$ cat config.mk
export PLATFORM = ihp-sg13g2
export DESIGN_NAME = cordic_abs_flat
export DESIGN_NICKNAME = d
export VERILOG_FILES = /design/src/rtl/cordic_abs_if.sv /design/src/rtl/cordic_abs.sv /design/src/flat_wrapper.sv
export SDC_FILE = /design/constraint.sdc
export NUM_CORES = 1
export LEC_CHECK = 0
export BUFFER_PORTS_ARGS = -buffer_cell sg13g2_buf_2
export CORE_AREA = 18 18 81 84
export CTS_BUF_LIST = sg13g2_buf_4 sg13g2_buf_8
export DETAILED_ROUTE_END_ITERATION = 12
export DIE_AREA = 0 0 99 102
export GPL_TIMING_DRIVEN = 0
export PLACE_DENSITY = 0.79
export SLEW_MARGIN = 20
export SYNTH_ARGS = -nofsm -noshare
export SYNTH_HDL_FRONTEND = slang
export SYNTH_SLANG_ARGS = --single-unit
export TNS_END_PERCENT = 5
$ cat constraint.sdc
create_clock -name clk -period 1.6 [get_ports clk]
set_input_delay 0.16 -clock clk [delete_from_list [all_inputs] [get_ports clk]]
set_output_delay 0.16 -clock clk [all_outputs]
set_load 0.02 [all_outputs]
$ cat src/rtl/cordic_abs_if.sv
// Sample/result bundle for the CORDIC absolute-value unit.
// The master drives operands and the slave returns the registered magnitude and flags.
interface cordic_abs_if #(
  parameter int WORD_WIDTH = 16
);
  logic                  in_valid;
  logic [WORD_WIDTH-1:0] ans;
  logic                  out_valid;
  logic [WORD_WIDTH-1:0] abs_ans;
  logic                  neg;
  logic                  ovf;

  modport master (
    output in_valid,
    output ans,
    input  out_valid,
    input  abs_ans,
    input  neg,
    input  ovf
  );

  modport slave (
    input  in_valid,
    input  ans,
    output out_valid,
    output abs_ans,
    output neg,
    output ovf
  );
endinterface

$ cat src/rtl/cordic_abs.sv
// Registered two's-complement absolute value with sign and overflow flags, one-cycle latency.
// Optional macro CORDIC_ABS_SAT_EN saturates the most-negative input to the most-positive value.
module cordic_abs #(
  parameter int WORD_WIDTH = 16
) (
  input  logic         clk,
  input  logic         rst_n,
  cordic_abs_if.slave  bus
);

  localparam logic [WORD_WIDTH-1:0] MOST_NEG = {1'b1, {(WORD_WIDTH-1){1'b0}}};
  localparam logic [WORD_WIDTH-1:0] MOST_POS = {1'b0, {(WORD_WIDTH-1){1'b1}}};
  localparam logic [WORD_WIDTH-1:0] ONE      = {{(WORD_WIDTH-1){1'b0}}, 1'b1};

  logic                  valid_q, valid_d;
  logic [WORD_WIDTH-1:0] abs_q, abs_d;
  logic                  neg_q, neg_d;
  logic                  ovf_q, ovf_d;

  function automatic logic [WORD_WIDTH-1:0] magnitude(input logic [WORD_WIDTH-1:0] v);
    logic [WORD_WIDTH-1:0] m;
    if (v[WORD_WIDTH-1]) begin
      m = ~v + ONE;
    end else begin
      m = v;
    end
`ifdef CORDIC_ABS_SAT_EN
    // Negating the most-negative value wraps back to itself; clamp it instead.
    if (v == MOST_NEG) begin
      m = MOST_POS;
    end else begin
      m = m;
    end
`endif
    return m;
  endfunction

  // Next-state: capture on valid, otherwise drop valid and hold the data fields.
  always_comb begin
    valid_d = valid_q;
    abs_d   = abs_q;
    neg_d   = neg_q;
    ovf_d   = ovf_q;
    if (bus.in_valid) begin
      valid_d = 1'b1;
      abs_d   = magnitude(bus.ans);
      neg_d   = bus.ans[WORD_WIDTH-1];
      ovf_d   = (bus.ans == MOST_NEG);
    end else begin
      valid_d = 1'b0;
    end
  end

  // Output registers; reset clears them asynchronously so no stale result escapes.
  always_ff @(posedge clk or negedge rst_n) begin
    if (!rst_n) begin
      valid_q <= 1'b0;
      abs_q   <= {WORD_WIDTH{1'b0}};
      neg_q   <= 1'b0;
      ovf_q   <= 1'b0;
    end else begin
      valid_q <= valid_d;
      abs_q   <= abs_d;
      neg_q   <= neg_d;
      ovf_q   <= ovf_d;
    end
  end

  assign bus.out_valid = valid_q;
  assign bus.abs_ans   = abs_q;
  assign bus.neg       = neg_q;
  assign bus.ovf       = ovf_q;

endmodule

$ cat src/flat_wrapper.sv
// flat-port wrapper written by rule: the top's interface ports become plain ports
module cordic_abs_flat 
#(
  parameter int WORD_WIDTH = 16
)
  (clk, rst_n, bus_in_valid, bus_ans, bus_out_valid, bus_abs_ans, bus_neg, bus_ovf);
  cordic_abs_if #(.WORD_WIDTH(WORD_WIDTH)) bus_i ();
  input  logic clk;
  input  logic rst_n;
  input wire logic [$bits(bus_i.in_valid)-1:0] bus_in_valid;
  input wire logic [$bits(bus_i.ans)-1:0] bus_ans;
  output wire logic [$bits(bus_i.out_valid)-1:0] bus_out_valid;
  output wire logic [$bits(bus_i.abs_ans)-1:0] bus_abs_ans;
  output wire logic [$bits(bus_i.neg)-1:0] bus_neg;
  output wire logic [$bits(bus_i.ovf)-1:0] bus_ovf;
  assign bus_i.in_valid = bus_in_valid;
  assign bus_i.ans = bus_ans;
  assign bus_out_valid = bus_i.out_valid;
  assign bus_abs_ans = bus_i.abs_ans;
  assign bus_neg = bus_i.neg;
  assign bus_ovf = bus_i.ovf;
  cordic_abs #(.WORD_WIDTH(WORD_WIDTH)) u_core (.clk(clk), .rst_n(rst_n), .bus(bus_i));
endmodule
==> flow_metrics.tcl, run 1 <==
set metrics [dict create \
    status "completed" \
    gp_congestion 0.4709 \
    synthToLayoutAreaGrowth_pct 25.07 \
    worst_slew_pin_slew_ns 0.2396 \
    hp-start "bus_in_valid" \
    hold_path_class "in2reg" \
    grt_pass1_vias 1022 \
    finalPower_mw 1.067 \
    diodes 0 \
    irDropWorstVdd_mv 4.548 \
    wirelength_um 4321 \
    syn-instance-count 117 \
    final_nets 190 \
    drtAntennaViolNets 0 \
    vias 1056 \
    grt_usage 0.06237 \
    fmax_ghz 0.8878 \
    skew_ns 0 \
    io-pin-count 38 \
    critPathTopFamily "buffers and inverters" \
    setup_tns_ns 0 \
    dp_hpwl_um 3451 \
    cp_slowest_cell "buf_1" \
    clk_latency_ns 0.18 \
    p_comb_frac 0.164 \
    drtIter0Drc 58 \
    clkTransAtPathRegs_ns 0.04 \
    yosys_warnings 1 \
    placed_area_sq_um 2370 \
    synth_seq_area_share 0.4496 \
    whs_path_depth 1 \
    path_cells "buf_2 > buf_2 > buf_1 > buf_4 > buf_1 > buf_1 > buf_1 > nor2_1 > a21oi_1" \
    syn_area_sq_um 1961 \
    internal-power_uw 848.1 \
    worst-path-buf-inv 7 \
    synth_top_area_cell "dfrbpq_1" \
    cts_max_level 2 \
    setup_viol 0 \
    fin_crit_sh 0.7040 \
    seqPwrFrac 0.623 \
    clockBufferDepth 2 \
    synth_area_leaders "dfrbpq_1 (45%), nand3b_1 (8.4%), nand4_1 (7.2%)" \
    synth_fp_nets 136 \
    cts_sinks 18 \
    r2r_cells 2 \
    critPathRequiredTime_ns 1.67 \
    critPathArrivalTime_ns 1.19 \
    synthTopCellsByCount "dfrbpq_1 (18), nand3b_1 (13), nand4_1 (13)" \
    wl_per_cell_um 25.27 \
    switching_share 0.2051 \
    cts_resized 0 \
    whs_endpoint "u_core.bus.out_valid" \
    crit_fanout 8 \
    n_tap_cell 0 \
    rsz0062_at_grt "false" \
    dieHeight_um 102 \
    cts_buffers 5 \
    post-route-min-period_ns 1.126 \
    grt_max_degree 9 \
    r2r_end "u_core.bus.abs_ans[9]" \
    start_util 0.4891 \
    grt_pass1_wl_um 6645 \
    p_clk_frac 0.213 \
    core-area_sq_um 4010 \
    cts_hold_buf 0 \
    drv_fanout 0 \
    r2r_slack_ns 1.16 \
    synth_seq_cells 18 \
    max_stage_delay_ns 0.17 \
    hold_viol_final 0 \
    worstSetupPathType "in2reg" \
    power_leakage_nw 109.1 \
    synth_ff_type "dfrbpq_1" \
    die_w_um 99 \
    slew_viol_final 0 \
    viasPerCell 6.175 \
    cts_setup_buffers 0 \
    crit_path_start_kind "primary input" \
    yosysMostFrequentCell "dfrbpq_1" \
    switching_power_uw 218.9 \
    avgSynthCellArea_sq_um 16.76 \
    cts-root-buf "buf_4" \
    dieArea_sq_um 10100 \
    drc 0 \
    max_cap_viol_count 0 \
    gr-total-overflow 0 \
    synthDistinctLibCells 26 \
    crit_top_cell "buf_1" \
    pwr_density_cell_nw_per_um2 435.0 \
    r2r-start "u_core.bus.abs_ans[9]" \
    cts_tree "built" \
    synth_top_cell_area_share 0.4496 \
    numPortBuffers 37 \
    fillers 225 \
    design_area_sq_um 2453 \
    placementRows 17 \
    drt_first_pass_iters 4 \
    cp-end-kind "flop" \
    antenna_found_initial 0 \
    drive_gt1_frac 0.2924 \
    finish.utilization 0.6118 \
    slew_headroom 0.9044 \
]
cells by family (layout without fill, tap and decap cells):
logic type,after synthesis,after routing,synth area share
and+or+nand+nor,59,59,0.3127
AOI/OAI and AO/OA,18,18,0.09436
DFF,18,18,0.4496
buffers and inverters,12,66,0.06383
xor gates and xnor gates,7,7,0.05180
muxes,3,3,0.02775
state kept, by name, indices dropped and copies added, names as in the netlist:
name	flops
u_core.bus.abs_ans	15
u_core.bus.neg	1
u_core.bus.out_valid	1
u_core.bus.ovf	1
cell usage in the layout (no fill, tap or decap), drive strengths merged, types with 2 or more instances in the layout:
cell	instances
a21o	6
dfrbpq	18
xor2	6
nand2b	7
nor2	10
inv	4
nor3	4
mux2	3
buf	61
nand4	13
o21ai	5
nor2b	2
nand2	4
or4	2
nand3b	13
a21oi	7
metal layers:
metal	track usage	routed length, um
Metal4	0.0009403	203
Metal2	0.1707	2412
Metal5	0	0
Metal3	0.08658	1705
per-stage QoR:
step / setup slack, ns / hold slack [ns] / instances
global route: 0.3832 / 0.05565 / 171
floorplan: 0.6622 / 0.1922 / 117
CTS: 0.4836 / 0.06438 / 171
global placement: 0.5364 / 0.2575 / 154
finish: 0.4736 / 0.06948 / 171
detailed placement: 0.2807 / 0.2600 / 164
power by group through the flow:
stage	sequential [mW]	clock, mW	combinational (mW)
after floorplan	0.697	0	0.0639
after global placement	0.670	0	0.166
after detailed placement	0.672	0	0.176
after CTS	0.665	0.235	0.177
after global routing	0.667	0.252	0.191
final	0.665	0.228	0.175
final cells by class:
type | instances | area (sq um) | area share
Clock inverter | 2 | 10.89 | 0.004438
Inverter | 2 | 10.89 | 0.004438
Timing Repair Buffer | 47 | 408.2 | 0.1664
Buffer | 10 | 114.3 | 0.04660
Clock buffer | 5 | 72.58 | 0.02959
Multi-Input combinational cell | 87 | 954.4 | 0.3891
Sequential cell | 18 | 881.8 | 0.3595
how the worst max path moves through the flow:
stage	start	endpoint	slack, ns	depth (start not counted)
2_1_floorplan	bus_ans[3]	u_core.bus.abs_ans[14]	0.66	6
3_3_place_gp	bus_ans[2]	u_core.bus.abs_ans[13]	0.54	7
3_5_place_dp	bus_in_valid	u_core.bus.abs_ans[3]	0.28	9
4_1_cts	bus_in_valid	u_core.bus.abs_ans[3]	0.48	9
5_1_grt	bus_in_valid	u_core.bus.abs_ans[4]	0.38	9
6_report	bus_in_valid	u_core.bus.abs_ans[3]	0.47	9
(Power assumes the default switching activity.)
==> run 2, diff against run 1 <==
--- a/config.mk
+++ b/config.mk
@@ -6,10 +6,9 @@
 export NUM_CORES = 1
 export LEC_CHECK = 0
 export BUFFER_PORTS_ARGS = -buffer_cell sg13g2_buf_2
-export CORE_AREA = 18 18 81 84
+export CORE_UTILIZATION = 48
 export CTS_BUF_LIST = sg13g2_buf_4 sg13g2_buf_8
 export DETAILED_ROUTE_END_ITERATION = 12
-export DIE_AREA = 0 0 99 102
 export GPL_TIMING_DRIVEN = 0
 export PLACE_DENSITY = 0.79
 export SLEW_MARGIN = 20
==> constraint.sdc (replaced) <==
create_clock -name clk -period 1 [get_ports clk]
set_input_delay 0.1 -clock clk [delete_from_list [all_inputs] [get_ports clk]]
set_output_delay 0.1 -clock clk [all_outputs]
set_load 0.02 [all_outputs]
==> flow_metrics.tcl, run 2 (synthesis results as in run 1) <==
set metrics [dict create \
    critPathArrivalTime_ns 0.99 \
    grt_max_degree 9 \
    clk_latency_ns 0.18 \
    dieArea_sq_um 9786 \
    gr-total-overflow 0 \
    switching_power_uw 342.6 \
    dp_hpwl_um 3414 \
    clockBufferDepth 2 \
    instances_no_fill 172 \
    fillers 211 \
    rsz0062_at_grt "false" \
    cts-root-buf "buf_4" \
    slew_viol_final 0 \
    switching_share 0.2011 \
    pwr_density_cell_nw_per_um2 685.9 \
    clkTransAtPathRegs_ns 0.04 \
    synthToLayoutAreaGrowth_pct 26.64 \
    vias 1069 \
    power_leakage_nw 96.57 \
    finish.utilization 0.6482 \
    startpoint "bus_ans[3]" \
    io-pin-count 38 \
    internal-power_mw 1.361 \
    fin_crit_sh 0.9376 \
    hold_viol_final 0 \
    setup_viol 0 \
    grt_pass1_vias 1089 \
    cts_tree "built" \
    p_clk_frac 0.208 \
    drc 0 \
    status "completed" \
    post-route-min-period_ns 0.9376 \
    hold_path_class "in2async" \
    crit_path_start_kind "primary input" \
    final-seq-area_sq_um 881.8 \
    placementRows 16 \
    drtIter0Drc 54 \
    final_nets 191 \
    diodes 0 \
    cts_max_level 2 \
    wirelength_um 4328 \
    skew_ns 0 \
    cts_buffers 5 \
    drtAntennaViolNets 0 \
    gp_congestion 0.4740 \
    p_comb_frac 0.167 \
    n_tap_cell 0 \
    seqPwrFrac 0.625 \
    layout_common_cells "buf_2 (43), dfrbpq_1 (18), nand4_1 (13), nand3b_1 (13)" \
    slew_headroom 0.9036 \
    dieHeight_um 98.93 \
    drt_first_pass_iters 4 \
    multi_input_area_sq_um 954.4 \
    worst_slew_pin_slew_ns 0.2417 \
    setup_tns_ns 0 \
    largest_register_ffs 15 \
    crit_fanout 8 \
    drv_fanout 0 \
    critPathRequiredTime_ns 1.06 \
    cp-end-kind "flop" \
    wl_per_cell_um 25.16 \
    numPortBuffers 37 \
    placed_area_sq_um 2370 \
    die_w_um 98.93 \
    drive_gt1_frac 0.3198 \
    design_area_sq_um 2484 \
    mostFrequentLayoutCell "buf_2" \
    irDropWorstVdd_mv 4.534 \
    grt_usage 0.06617 \
    timing.hold.ws_ns 0.1212 \
    core-area_sq_um 3832 \
    grt_pass1_wl_um 6703 \
    max_cap_viol_count 0 \
    viasPerCell 6.215 \
    dpl.cell_count 164 \
    start_util 0.5118 \
    cts_sinks 18 \
    worstSetupPathType "in2reg" \
    antenna_found_initial 0 \
    fmax_ghz 1.067 \
    r2r-start "u_core.bus.ovf" \
]
## run 2: cell types whose count changed in the layout (fill, tap and decap cells not counted)
cell,change
buf_1,-5
buf_2,+4
buf_4,+1
dlygate4sd3_1,+1
## run 2: worst max-delay path, cell delays in order
cell,delay (ns)
buf_2,0.07
or4_1,0.21
buf_4,0.10
nor2_2,0.10
buf_8,0.10
buf_4,0.11
a21o_1,0.11
nand4_1,0.09
## run 2: routing by layer
| layer | vias to the layer above | wire length (um) | share of wire | global-route usage |
|---|---|---|---|---|
| Metal1 | 542 | - | - | - |
| Metal2 | 484 | 2332 | 0.54 | 0.1745 |
| Metal3 | 43 | 1775 | 0.41 | 0.09506 |
| Metal4 | 0 | 220 | 0.051 | 0.006160 |
| Metal5 | - | 0 | 0 | 0 |
## run 2: layout make-up
type                    count  share of cell area
clock inverters             2            0.004383
multi-input cells          87              0.3842
flip-flops and latches     18              0.3550
clock buffers               5             0.02922
repair buffers             48              0.1768
plain buffers              10             0.04602
inverters                   2            0.004383
## run 2: power groups by stage
stage,clock network [mW],logic (mW),registers (mW)
final,0.355,0.285,1.06
after global routing,0.401,0.310,1.07
after CTS,0.362,0.285,1.07
after detailed placement,0,0.282,1.07
after global placement,0,0.266,1.07
after floorplan,0,0.102,1.12
## run 2: final timing paths
| path | end | slack [ns] | depth (start not counted) |
|---|---|---|---|
| max in group asynchronous | u_core.bus.abs_ans[1] | 0.29 | 3 |
| min in group clk | u_core.bus.abs_ans[3] | 0.14 | 3 |
| hold / removal | u_core.bus.abs_ans[8] | 0.12 | 1 |
| setup reg to reg | u_core.bus.ovf | 0.55 | 2 |
| hold reg to reg | u_core.bus.abs_ans[1] | 0.30 | 2 |
| setup / recovery | u_core.bus.abs_ans[13] | 0.06 | 8 |
## run 2: through the flow
step	worst slack (ns)	total power, mW
final	0.06245	1.704
after global routing	0.01756	1.780
after CTS	0.04024	1.712
after detailed placement	-0.2701	1.357
after global placement	-0.01054	1.338
after floorplan	0.1222	1.218
## run 2: what timing repair did
item,in CTS,in global routing
setup buffers,0,0
hold buffers,0,1
hold endpoints to repair,0,1
gates resized for setup,3,3
pin swaps,0,1
gates cloned,0,0
endpoints found under the setup margin,9,5
==> run 3, diff against run 2 <==
--- a/config.mk
+++ b/config.mk
@@ -10,8 +10,8 @@
 export CTS_BUF_LIST = sg13g2_buf_4 sg13g2_buf_8
 export DETAILED_ROUTE_END_ITERATION = 12
 export GPL_TIMING_DRIVEN = 0
-export PLACE_DENSITY = 0.79
-export SLEW_MARGIN = 20
+export PLACE_DENSITY = 0.84
+export SLEW_MARGIN = 30
 export SYNTH_ARGS = -nofsm -noshare
 export SYNTH_HDL_FRONTEND = slang
 export SYNTH_SLANG_ARGS = --single-unit
==> flow_metrics.tcl, run 3 (synthesis results as in run 1) <==
set metrics [dict create \
    clk_latency_ns 0.18 \
    gr-total-overflow 0 \
    grt_max_degree 9 \
    gp_congestion 0.4545 \
    placementRows 16 \
    status "completed" \
    seqPwrFrac 0.619 \
    cts_sinks 18 \
    hold_path_class "in2async" \
    irDropWorstVdd_mv 5.328 \
    wl_per_cell_um 25.38 \
    p_clk_frac 0.216 \
    synthToLayoutAreaGrowth_pct 26.55 \
    drv_fanout 0 \
    vias 1069 \
    crit_path_start_kind "primary input" \
    drive_gt1_frac 0.3140 \
    fin_crit_sh 0.9256 \
    timing.hold.ws_ns 0.1209 \
    switching_power_uw 359.6 \
    grt_pass1_wl_um 6796 \
    setup_ws_ns 0.07442 \
    grt_usage 0.06584 \
    slew_headroom 0.9027 \
    final_nets 191 \
    drtIter0Drc 66 \
    post-place-ws_ns -0.2569 \
    drc 0 \
    cp_slowest_cell "or4_1" \
    cts_setup_buffers 0 \
    numPortBuffers 37 \
    worstSetupPathType "in2reg" \
    die_w_um 98.93 \
    pwr_density_cell_nw_per_um2 693.1 \
    path_cells "buf_2 > or4_1 > buf_4 > nor2_2 > buf_8 > buf_4 > a21o_1 > nand4_1" \
    rsz0062_at_grt "false" \
    dp_hpwl_um 3443 \
    p_comb_frac 0.166 \
    worst-path-buf-inv 4 \
    drt_first_pass_iters 4 \
    dieArea_sq_um 9786 \
    cts_tree "built" \
    dieHeight_um 98.93 \
    cts_max_level 2 \
    finalPower_mw 1.720 \
    mostFrequentLayoutCell "buf_2" \
    io-pin-count 38 \
    wirelength_um 4366 \
    crit_top_cell "buf_4" \
    layout_common_cells "buf_2 (42), dfrbpq_1 (18), nand4_1 (13), nand3b_1 (13), buf_1 (10)" \
    metal4_wirelength_um 212 \
    clockBufferDepth 2 \
    fmax_ghz 1.080 \
    critPathArrivalTime_ns 0.98 \
    critPathRequiredTime_ns 1.06 \
    viasPerCell 6.215 \
    clkTransAtPathRegs_ns 0.05 \
    grt_pass1_vias 1078 \
    hold_viol_final 0 \
    n_tap_cell 0 \
    crit_fanout 8 \
    largest_register_ffs 15 \
    skew_ns 0 \
    drtAntennaViolNets 0 \
    instances_no_fill 172 \
    cts_buffers 5 \
    diodes 0 \
    antenna_found_initial 0 \
    crit_cells 8 \
    worst_slew_pin_slew_ns 0.2440 \
    internal-power_mw 1.360 \
    slew_viol_final 0 \
    switching_share 0.2091 \
    r2r_cells 2 \
    power_leakage_nw 99.66 \
    max_cap_viol_count 0 \
    critPathTopFamily "simple AND/OR/NAND/NOR gates" \
    cts-root-buf "buf_4" \
    max_stage_delay_ns 0.20 \
    cp-end-kind "flop" \
    core-area_sq_um 3832 \
    start_util 0.5118 \
    wl_metal3_um 1733 \
    dpl.cell_count 164 \
    r2r_slack_ns 0.56 \
    setup_viol 0 \
    post-route-min-period_ns 0.9256 \
    metal2Wirelength_um 2419 \
    fillers 196 \
]
run 3: changes by cell type in the layout (fill, tap and decap cells not counted):
cell   delta
buf_1     +1
buf_2     -1
run 3: area by class of cell:
| cell class | instances | area, sq um | share of cell area |
|---|---|---|---|
| Multi-Input combinational cell | 87 | 954.4 | 0.3845 |
| Clock inverter | 2 | 10.89 | 0.004386 |
| Timing Repair Buffer | 48 | 437.3 | 0.1762 |
| Sequential cell | 18 | 881.8 | 0.3553 |
| Buffer | 10 | 114.3 | 0.04605 |
| Clock buffer | 5 | 72.58 | 0.02924 |
| Inverter | 2 | 10.89 | 0.004386 |
run 3: path summary, 6_finish.rpt:
kind                                             from                      to
worst max-delay path                       bus_ans[2]  u_core.bus.abs_ans[13]
worst min-delay path                            rst_n   u_core.bus.abs_ans[8]
worst max register to register  u_core.bus.abs_ans[8]   u_core.bus.abs_ans[8]
worst min register to register  u_core.bus.abs_ans[2]   u_core.bus.abs_ans[2]
max in group asynchronous                       rst_n   u_core.bus.abs_ans[1]
min in group clk                           bus_ans[0]   u_core.bus.abs_ans[0]
run 3: timing repair:
item | in CTS | in global routing
gates cloned | 0 | 0
hold endpoints to repair | 0 | 1
resized for setup | 2 | 3
hold buffers | 0 | 1
pin swaps | 0 | 1
setup endpoints to repair | 7 | 8
run 3: through the flow:
stage,utilization,area (sq um),setup TNS [ns]
2_1_floorplan,-,1961,0
3_3_place_gp,0.5994,2297,-0.003912
3_5_place_dp,0.6184,2370,-2.508
4_1_cts,0.6411,2457,0
5_1_grt,0.6477,2482,0
6_report,0.6477,2482,0
run 3: power groups by stage:
stage / sequential (mW) / clock, mW / combinational (mW)
after floorplan: 1.12 / 0 / 0.102
after global placement: 1.07 / 0 / 0.266
after detailed placement: 1.07 / 0 / 0.282
after CTS: 1.06 / 0.375 / 0.285
after global routing: 1.07 / 0.406 / 0.309
final: 1.06 / 0.371 / 0.285
run 3: per-layer routing:
layer   vias up  GRT usage  part of all wire
Metal3       39    0.09161              0.40
Metal5        -          0                 0
Metal1      539          -                 -
Metal4        0          0             0.049
Metal2      491     0.1838              0.55
